**src/rtl/cache_pkg.sv**
```systemverilog
// Shared types and helpers for the data cache and its load formatting logic.
package cache_pkg;

  localparam logic [1:0] DT_WORD = 2'b00;
  localparam logic [1:0] DT_BYTE = 2'b01;
  localparam logic [1:0] DT_HALF = 2'b10;

  typedef enum logic {IDLE, FILL} state_t;

  function automatic int tag_width(input int address_width, input int sets);
    return address_width - 2 - $clog2(sets);
  endfunction

endpackage

```
**src/rtl/load_extend.sv**
```systemverilog
// Selects the addressed byte/half/word of a 32-bit word and sign-extends it.
module load_extend
  import cache_pkg::*;
#(
  parameter int DATA_WIDTH = 32
) (
  input  logic [DATA_WIDTH-1:0] word,
  input  logic [1:0]            dtype,
  input  logic [1:0]            offset,
  output logic [DATA_WIDTH-1:0] rdata
);

  logic signed [7:0]  byte_s;
  logic signed [15:0] half_s;

  always_comb begin
    byte_s = word[{offset, 3'b000} +: 8];
    half_s = word[{offset[1], 4'b0000} +: 16];
    rdata  = '0;
    case (dtype)
      DT_WORD: rdata = word;
      DT_BYTE: rdata = DATA_WIDTH'(byte_s);
      DT_HALF: rdata = DATA_WIDTH'(half_s);
      default: rdata = '0;
    endcase
  end

endmodule

```
**src/rtl/data_cache.sv**
```systemverilog
// Direct-mapped, write-through, no-write-allocate data cache, one word per line.
module data_cache
  import cache_pkg::*;
#(
  parameter int ADDRESS_WIDTH = 17,
  parameter int DATA_WIDTH    = 32,
  parameter int SETS          = 8,
  parameter int MEM_LATENCY   = 1
) (
  input  logic                     clk,
  input  logic                     rst,
  input  logic                     cpu_re,
  input  logic                     cpu_we,
  input  logic [1:0]               cpu_dtype,
  input  logic [ADDRESS_WIDTH-1:0] cpu_addr,
  input  logic [DATA_WIDTH-1:0]    cpu_wdata,
  output logic [DATA_WIDTH-1:0]    cpu_rdata,
  output logic                     stall,
  output logic                     mem_we,
  output logic [1:0]               mem_dtype,
  output logic [ADDRESS_WIDTH-1:0] mem_addr,
  output logic [DATA_WIDTH-1:0]    mem_wdata,
  input  logic [DATA_WIDTH-1:0]    mem_rdata,
  output logic [31:0]              hit_cnt,
  output logic [31:0]              miss_cnt
);

  localparam int IW = $clog2(SETS);
  localparam int TW = tag_width(ADDRESS_WIDTH, SETS);
  localparam int CW = (MEM_LATENCY > 1) ? $clog2(MEM_LATENCY) : 1;

  logic [SETS-1:0]       valid_q, valid_d;
  logic [TW-1:0]         tag_arr  [SETS];
  logic [DATA_WIDTH-1:0] data_arr [SETS];

  state_t                   state_q, state_d;
  logic [CW-1:0]            cnt_q, cnt_d;
  logic [ADDRESS_WIDTH-1:2] line_addr_q, line_addr_d;
  logic                     filled_q, filled_d;
  logic [31:0]              hit_cnt_q, hit_cnt_d;
  logic [31:0]              miss_cnt_q, miss_cnt_d;

  logic [IW-1:0]         idx;
  logic [TW-1:0]         tag;
  logic [1:0]            off;
  logic                  legal, is_store, is_load, hit;
  logic [DATA_WIDTH-1:0] wr_word;
  logic                  arr_we;
  logic [IW-1:0]         arr_idx;
  logic [TW-1:0]         arr_tag;
  logic [DATA_WIDTH-1:0] arr_data;

  assign idx      = cpu_addr[2+IW-1:2];
  assign tag      = cpu_addr[ADDRESS_WIDTH-1:2+IW];
  assign off      = cpu_addr[1:0];
  assign legal    = (cpu_dtype != 2'b11);
  assign is_store = cpu_we & legal;
  assign is_load  = cpu_re & ~cpu_we & legal;
  assign hit      = valid_q[idx] && (tag_arr[idx] == tag);

  // Store-hit merge of the narrow write data into the cached word
  always_comb begin
    wr_word = data_arr[idx];
    case (cpu_dtype)
      DT_WORD: wr_word = cpu_wdata;
      DT_BYTE: wr_word[{off, 3'b000} +: 8] = cpu_wdata[7:0];
      DT_HALF: wr_word[{off[1], 4'b0000} +: 16] = cpu_wdata[15:0];
      default: wr_word = data_arr[idx];
    endcase
  end

  always_comb begin
    state_d     = state_q;
    cnt_d       = cnt_q;
    line_addr_d = line_addr_q;
    filled_d    = 1'b0;
    hit_cnt_d   = hit_cnt_q;
    miss_cnt_d  = miss_cnt_q;
    valid_d     = valid_q;
    arr_we      = 1'b0;
    arr_idx     = idx;
    arr_tag     = tag;
    arr_data    = wr_word;
    stall       = 1'b0;
    mem_we      = 1'b0;
    mem_dtype   = cpu_dtype;
    mem_addr    = cpu_addr;
    mem_wdata   = cpu_wdata;
    case (state_q)
      IDLE: begin
        if (is_store) begin
          mem_we = 1'b1;
          arr_we = hit;
        end else if (is_load) begin
          if (hit) begin
            // The completing cycle of a miss is not a genuine hit
            if (!filled_q) hit_cnt_d = hit_cnt_q + 32'd1;
          end else begin
            stall       = 1'b1;
            miss_cnt_d  = miss_cnt_q + 32'd1;
            mem_dtype   = DT_WORD;
            mem_addr    = {cpu_addr[ADDRESS_WIDTH-1:2], 2'b00};
            line_addr_d = cpu_addr[ADDRESS_WIDTH-1:2];
            cnt_d       = CW'(MEM_LATENCY - 1);
            state_d     = FILL;
          end
        end
      end
      FILL: begin
        stall     = 1'b1;
        mem_dtype = DT_WORD;
        mem_addr  = {line_addr_q, 2'b00};
        if (cnt_q == '0) begin
          arr_we   = 1'b1;
          arr_idx  = line_addr_q[2+IW-1:2];
          arr_tag  = line_addr_q[ADDRESS_WIDTH-1:2+IW];
          arr_data = mem_rdata;
          filled_d = 1'b1;
          state_d  = IDLE;
        end else begin
          cnt_d = cnt_q - CW'(1);
        end
      end
      default: state_d = IDLE;
    endcase
    if (rst) begin
      stall  = 1'b0;
      mem_we = 1'b0;
      arr_we = 1'b0;
    end
    if (arr_we) valid_d[arr_idx] = 1'b1;
  end

  always_ff @(posedge clk) begin
    if (rst) begin
      state_q    <= IDLE;
      cnt_q      <= '0;
      valid_q    <= '0;
      filled_q   <= 1'b0;
      hit_cnt_q  <= '0;
      miss_cnt_q <= '0;
    end else begin
      state_q    <= state_d;
      cnt_q      <= cnt_d;
      valid_q    <= valid_d;
      filled_q   <= filled_d;
      hit_cnt_q  <= hit_cnt_d;
      miss_cnt_q <= miss_cnt_d;
    end
  end

  always_ff @(posedge clk) begin
    line_addr_q <= line_addr_d;
    if (arr_we) begin
      tag_arr[arr_idx]  <= arr_tag;
      data_arr[arr_idx] <= arr_data;
    end
  end

  load_extend #(.DATA_WIDTH(DATA_WIDTH)) u_load_extend (
    .word   (data_arr[idx]),
    .dtype  (cpu_dtype),
    .offset (off),
    .rdata  (cpu_rdata)
  );

  assign hit_cnt  = hit_cnt_q;
  assign miss_cnt = miss_cnt_q;

endmodule
```
**config.mk**
```make
export PLATFORM = asap7
export DESIGN_NAME = data_cache
export DESIGN_NICKNAME = d
export VERILOG_FILES = /design/src/rtl/cache_pkg.sv /design/src/rtl/load_extend.sv /design/src/rtl/data_cache.sv
export SDC_FILE = /design/constraint.sdc
export NUM_CORES = 1
export LEC_CHECK = 0
export BUFFER_PORTS_ARGS = -buffer_cell BUFx2_ASAP7_75t_R
export CELL_PAD_IN_SITES_DETAIL_PLACEMENT = 1
export CELL_PAD_IN_SITES_GLOBAL_PLACEMENT = 2
export CORE_MARGIN = 1.2
export CORE_UTILIZATION = 40
export CORNER = WC
export DETAILED_ROUTE_END_ITERATION = 7
export MAX_ROUTING_LAYER = M5
export PLACE_DENSITY_LB_ADDON = 0.1
export SLEW_MARGIN = 40
export SYNTH_ARGS = -nofsm -noshare
export SYNTH_HDL_FRONTEND = slang
export SYNTH_HIERARCHICAL = 1
export SYNTH_MINIMUM_KEEP_SIZE = 0
export SYNTH_SLANG_ARGS = --single-unit
```
**constraint.sdc**
```tcl
# times in ps, capacitances in fF
create_clock -name clk -period 1220 [get_ports clk]
set_input_delay 244 -clock clk [delete_from_list [all_inputs] [get_ports clk]]
set_output_delay 244 -clock clk [all_outputs]
set_load 5 [all_outputs]
```
==> metrics.md, run 1 <==
| Metric | Value |
|---|---|
| Actual slew at the worst max-slew pin | 186 ps |
| Core Region | 853 µm² |
| Static Leak | 4520 nW |
| TritonCTS clock tree | built |
| Syn Inst Count | 2,613 |
| P per Cell Area | 2790 nW/µm² |
| Port Buffers | 235 |
| GPL Wtd Cong | 0.633 |
| I/O Pins | 236 |
| Clock Skew | 19.6 ps |
| Top FF cell, synth | DFFHQNx1 |
| RSZ-0062 raised after global routing | no |
| Antenna-violating nets left | 0 |
| Slew Limit Fails | 0 |
| # rows | 108 |
| Sequential cell area fraction in the yosys report | 37.4% |
| Syn_nets | 2,700 |
| First-pass GRT wire length | 15,300 µm |
| Fin. Hold Viols | 0 |
| Most frequent cell after synthesis | DFFHQNx1 |
| Die height | 31.7 µm |
| Clk buf depth | 3 |
| CP startpoint kind | input port |
| GRT Resource Usage Total | 16.1% |
| Worst-path clk slew | 26 ps |
| Layout area overhead | 9.40% |
| Hold Crit Class | flip-flop to flip-flop |
| Max VDD drop | 1240 µV |
| Maxcap violations | 0 |
| Synth Cell Area | 344 µm² |
| WHS | 76.4 ps |
| Placed Area | 359 µm² |
| Starting density of the core | 40.3% |
| Post-synth top cells | DFFHQNx1, INVx1, OAI22x1 |
| Top cell type by total area after synthesis | DFFHQNx1 |
| Resized Gates After CTS | 0 |
| Top cell type's share of synthesized area | 37.4% |
| Die X | 31.7 µm |
| Outcome | finished clean |
| Final HPWL DP | 7570 µm |
| Detailed-route via count | 26,200 |
| Share of cells above drive strength 1 | 34.6% |
| Via-per-instance ratio | 8.66 |
| Maximum clock rate | 0.873 GHz |
| H-tree Lvls | 1 |
| CTS buffer count | 28 |
| Critical Path End Type | primary output |
| Skew-Pair Late Insertion Delay | 150 ps |
| Post-CTS Hold Fix Bufs | 0 |
| Routed WL | 10,800 µm |
| Register area | 129 µm² |
| Vias in the first global route | 23,800 |
| Post-route design area | 376 µm² |
| Nets | 2,820 |
| Avg Cell Area, Syn | 0.132 µm² |
| Critical path required time | 976 ps |
| Syn. warnings | 33 |
| Avg WL per Cell | 3.56 µm |
| ANT cells | 0 |
| Share of flip-flops with an asynchronous set or reset | 0% |
| Slew headroom | 41.8% |
| Final setup viols | 0 |
| Drt first pass iters | 6 |
| Remaining global-route overflow | 0 |
| Critical path class | input port to primary output |
| Fill count | 5,227 |
| CP arrival | 901 ps |
| DRC Markers | 0 |
| Final Util | 44.1% |
| R2R Setup Slk | 397 ps |
| Post-synthesis register bit count | 441 |
| Iteration-0 DRC Markers | 629 |
| Crit share post-route | 93.9% |
| Clock sink total | 441 |
| CTS Root Cell | BUFx8 |
| Synth area leaders | DFFHQNx1, OAI22x1, NAND2x1 |
| Fin crit period | 1145 ps |
| Total negative slack | 0 ps |
| Area of the multi-input gates | 182 µm² |
| Post-CTS repair timing setup buffer count | 0 |
| Largest net degree at the start of global routing | 76 |
| Worst Path Max Fanout | 52 |
| Unique masters post-synth | 41 |
| Die area | 1010 µm² |
==> layer usage <==
metal	routed length [µm]	up-vias	GRT usage (%)
M4	1020	202	3.13
M1	-	9411	-
M6	0	0	-
M3	5080	1488	24.8
M5	212	0	1.64
M7	0	-	-
M2	4470	15100	30.6
==> worst max-delay path: stages <==
cell and delay, ps:
BUFx8 37, BUFx5 80, NAND2x1 33, OA211x2 65
OR3x1 45, AO33x2 66, OR5x1 98, NOR2x1 29
AO21x1 72, AND3x1 50, BUFx2 44
==> cell type report <==
type                    count  share of cell area (%)
clock buffers              43                    3.22
repair buffers            350                    8.87
clock inverters             9                   0.341
flip-flops and latches    441                    34.2
multi-input cells        1664                    48.4
inverters                 248                    2.92
well taps                 271                    2.10
==> where the power goes <==
group	internal (W)	switching, W	total [W]
clock network	0.000169	0.000131	0.000300
logic	0.000121	0.000119	0.000243
registers	0.000452	0.0000526	0.000506
==> flip-flops by register name (all words and copies together) (netlist names) <==
signal       flops
line_addr_q     15
valid_q          8
hit_cnt         32
miss_cnt        32
tag_arr         96
data_arr       256
state_q          1
filled_q         1
==> metrics by stage <==
stage | cells | power [W] | setup slack, ps
2_1_floorplan | 2613 | 0.000711 | 118
6_report | 3026 | 0.00105 | 75.0
5_1_grt | 3026 | 0.00108 | 63.4
3_5_place_dp | 2953 | 0.000758 | 92.9
3_3_place_gp | 2916 | 0.000750 | 97.2
4_1_cts | 3005 | 0.00105 | 92.4
==> cell families after synthesis <==
group           Yosys count  share of synthesized area, %
buf+inv                 508                          9.70
simple gates            747                          19.5
flops                   441                          37.4
xor+xnor                 17                         0.792
compound gates          900                          32.6
==> path summary, 6_finish.rpt <==
check                       start               to  depth (start not counted)
setup reg to reg    tag_arr[1][2]  data_arr[0][26]                         11
hold / removal    data_arr[1][28]  data_arr[1][28]                          1
setup / recovery      cpu_addr[2]     mem_dtype[1]                         11
hold reg to reg   data_arr[1][28]  data_arr[1][28]                          1
==> placed cells by master, fill, tap and decap left out, types with 99 or more instances in the layout <==
| master | instances |
|---|---|
| NAND2x1 | 188 |
| AO21x1 | 146 |
| BUFx2 | 259 |
| DFFHQNx1 | 440 |
| OR2x2 | 137 |
| OA211x2 | 132 |
| AND2x2 | 129 |
| OAI22x1 | 241 |
| INVx1 | 241 |
| OR3x1 | 99 |
| AOI22x1 | 111 |
No activity file was read; power rests on OpenSTA's default activity.
==> inputs of run 2 (changes only) <==
--- a/config.mk
+++ b/config.mk
@@ -17,6 +17,4 @@
 export SLEW_MARGIN = 40
 export SYNTH_ARGS = -nofsm -noshare
 export SYNTH_HDL_FRONTEND = slang
-export SYNTH_HIERARCHICAL = 1
-export SYNTH_MINIMUM_KEEP_SIZE = 0
 export SYNTH_SLANG_ARGS = --single-unit
==> run 2 against run 1 <==
Net effect: critical path depth grew 3; highest routed layer unchanged; largest power group unchanged; routed wire length down 2.9%; fmax fell by 4.3%; first-iteration DRC count shrank 5.2%; non-clock buffer count is 10 lower; utilization fell by 0.18 points; power fell by 8.4%; sequential power decreased by 5.9%.
==> metrics.md, run 2 <==
| Metric | Value |
|---|---|
| Biggest regs | data_arr x256, tag_arr x96 |
| Slew Limit Fails | 0 (unchanged) |
| Total negative slack | 0 ps (unchanged) |
| CP arrival | 953 ps (+52 ps) |
| Die area | 996 µm² (-1.1%) |
| Vias in the first global route | 23,500 (-0.91%) |
| M3 routed WL | 4910 µm (-3.4%) |
| Routed WL | 10,500 µm (-2.9%) |
| Worst-path clk slew | 22 ps (-3 ps) |
| Crit share post-route | 98.1% (+4.3 points) |
| Antenna-violating nets left | 0 (unchanged) |
| Post-synth top cells | DFFHQNx1, NAND2x1, OAI22x1 |
| Critical path required time | 976 ps (about the same) |
| Top FF cell, synth | DFFHQNx1 |
| CTS Root Cell | BUFx8 |
| Largest net degree at the start of global routing | 69 (-9.2%) |
| Share of cells above drive strength 1 | 29.9% (-4.7 points) |
| Total Power | 0.000961 W (-8.4%) |
| Synth Cell Area | 340 µm² (-1.1%) |
| Fin crit period | 1197 ps (+52.0 ps) |
| GPL Wtd Cong | 0.621 (-1.9%) |
| P per Cell Area | 2600 nW/µm² (-6.7%) |
| Syn_nets | 2,658 (-1.6%) |
| Worst Path Max Fanout | 58 (+12%) |
| Actual slew at the worst max-slew pin | 190 ps (+4.32 ps) |
| Unique masters post-synth | 43 (+4.9%) |
| RSZ-0062 raised after global routing | no |
| Top cell type by total area after synthesis | DFFHQNx1 |
| Crit-path leading delay family | buffers and inverters |
| Static Leak | 4260 nW (-5.9%) |
| Core Region | 841 µm² (-1.5%) |
| Placed Area | 354 µm² (-1.5%) |
| Outcome | finished clean |
| Crit-path slowest cell | BUFx5 |
| Cell chain of the critical path | BUFx8 -> BUFx5 -> BUFx5 -> BUFx16f -> BUFx16f -> NAND2x1 -> OA211x2 -> OR3x1 -> OA21x2 -> AND2x2 -> AO21x1 -> AND3x1 -> OA21x2 -> BUFx2 |
| Max incr delay on CP | 114 ps (+16 ps) |
| M2 Wirelength | 4380 µm (-2.0%) |
| Hold Crit Class | flip-flop to flip-flop |
| Post-synthesis register bit count | 441 (unchanged) |
| Iteration-0 DRC Markers | 596 (-5.2%) |
| Maximum clock rate | 0.835 GHz (-4.3%) |
| Fin. Hold Viols | 0 (unchanged) |
| WHS | 76.7 ps (+0.252 ps) |
| Area of the multi-input gates | 180 µm² (-1.0%) |
| CTS buffer count | 28 (unchanged) |
| Critical path class | input port to primary output |
| First-pass GRT wire length | 14,900 µm (-2.7%) |
| Resized Gates After CTS | 0 (unchanged) |
| M4 routed WL | 833 µm (-18%) |
| Reg with most FFs | data_arr |
| Worst Path Buf+Inv | 6 (+3) |
| Final Util | 43.9% (-0.18 points) |
| Share of flip-flops with an asynchronous set or reset | 0% (unchanged) |
| Syn. warnings | 1 (-97%) |
| Clock Skew | 18.2 ps (-1.34 ps) |
| I/O Pins | 236 (unchanged) |
| # rows | 107 (-0.93%) |
| Post-CTS repair timing setup buffer count | 0 (unchanged) |
| Most frequent cells in the layout | DFFHQNx1, NAND2x1, BUFx2 |
| Port Buffers | 235 (unchanged) |
| Syn Inst Count | 2,571 (-1.6%) |
| Synth area leaders | DFFHQNx1, OAI22x1, NAND2x1 |
| Remaining global-route overflow | 0 (unchanged) |
| Fill count | 5,160 (-1.3%) |
| Detailed-route via count | 25,900 (-1.1%) |
| Avg Cell Area, Syn | 0.132 µm² (+0.47%) |
| ANT cells | 0 (unchanged) |
| Clock sink total | 441 (unchanged) |
| Drt first pass iters | 4 (-2) |
| Die X | 31.6 µm (-0.53%) |
| Slew headroom | 40.5% (-1.3 points) |
| Die height | 31.6 µm (-0.53%) |
| Via-per-instance ratio | 8.74 (+0.85%) |
| Most frequent cell after synthesis | DFFHQNx1 |
| Final HPWL DP | 7290 µm (-3.6%) |
| Max VDD drop | 1250 µV (+0.67%) |
| Maxcap violations | 0 (unchanged) |
| Avg WL per Cell | 3.53 µm (-1.0%) |
| Register area | 129 µm² (unchanged) |
| Top cell type's share of synthesized area | 37.8% (+0.43 points) |
| Final setup viols | 0 (unchanged) |
| Sequential cell area fraction in the yosys report | 37.8% (+0.43 points) |
| TritonCTS clock tree | built |
| Layout area overhead | 8.60% |
| Skew-Pair Late Insertion Delay | 147 ps (-2 ps) |
| H-tree Lvls | 1 (unchanged) |
| CP startpoint kind | input port |
| Nets | 2,767 (-1.9%) |
| Largest register FFs | 256 (unchanged) |
| Starting density of the core | 40.5% (+0.13 points) |
| Post-CTS Hold Fix Bufs | 0 (unchanged) |
| Clk buf depth | 3 (unchanged) |
| Commonest non-fill, non-tap cell in the layout | DFFHQNx1 |
| GRT Resource Usage Total | 15.7% (-0.42 points) |
| Post-route design area | 369 µm² (-1.9%) |
| Critical Path End Type | primary output |
| DRC Markers | 0 (unchanged) |
==> run 2: changes by cell type after synthesis, sizes merged, moves of 14 or more <==
cell | before | now
AND2 | 131 | 69
AND3 | 92 | 110
AO21 | 147 | 117
AOI22 | 111 | 97
INV | 248 | 231
NAND2 | 196 | 367
OA21 | 83 | 116
OAI21 | 86 | 52
OAI22 | 241 | 256
OR2 | 137 | 37
OR3 | 111 | 75
==> run 2: worst paths after layout <==
path | startpoint | end | slack (ps) | cells after the start
min reg2reg | tag_arr[3][5] | tag_arr[3][5] | 77 | 1
max | cpu_addr[2] | cpu_rdata[1] | 23 | 14
max reg2reg | state_q | data_arr[0][8] | 426 | 9
min | tag_arr[3][5] | tag_arr[3][5] | 77 | 1
==> run 2: kinds of logic (layout without fill, tap and decap cells) <==
| kind of cell | Yosys count | in the layout | share of synthesized area, % |
|---|---|---|---|
| buffers and inverters | 492 | 621 | 9.21 |
| and+or+nand+nor | 746 | 746 | 19.9 |
| AOI/OAI and AO/OA | 885 | 885 | 32.7 |
| DFF | 441 | 441 | 37.8 |
| xor gates and xnor gates | 7 | 7 | 0.330 |
==> run 2: worst reg2reg max path, stage delays in order (launching register included) <==
cell and delay [ps]:
DFFHQNx3 153, BUFx12 72, NOR2x1 27, AO21x1 33, BUFx2 101, NOR2x1 109
AND2x2 65, AND2x2 85, BUFx3 84, OAI22x1 28
==> run 2: layout make-up <==
type | count | area share (%)
multi-input combinational | 1638 | 48.8
sequential | 441 | 34.8
timing repair buffer | 340 | 8.35
clock buffer | 48 | 3.02
inverter | 231 | 2.78
tap | 268 | 2.12
clock inverter | 2 | 0.107
==> run 2: power breakdown <==
| part | switching [W] | internal (W) | total (W) |
|---|---|---|---|
| combinational | 0.000109 | 0.000103 | 0.000215 |
| sequential | 0.0000444 | 0.000431 | 0.000476 |
| clock | 0.000122 | 0.000148 | 0.000270 |
==> run 2: layer usage <==
metal  track usage, %  vias up  share of wire, %
M1                  -     9300                 -
M2               29.8    15000                42
M3               24.1     1415                47
M4               2.15      246               8.0
M5               2.50        0               3.3
M6                  -        0                 0
M7                  -        -                 0
==> run 2: per-stage QoR <==
stage,worst slack (ps),std cells
2_1_floorplan,143,2571
3_3_place_gp,62.2,2876
6_report,23.0,2968
5_1_grt,15.9,2968
4_1_cts,58.8,2946
3_5_place_dp,56.2,2896
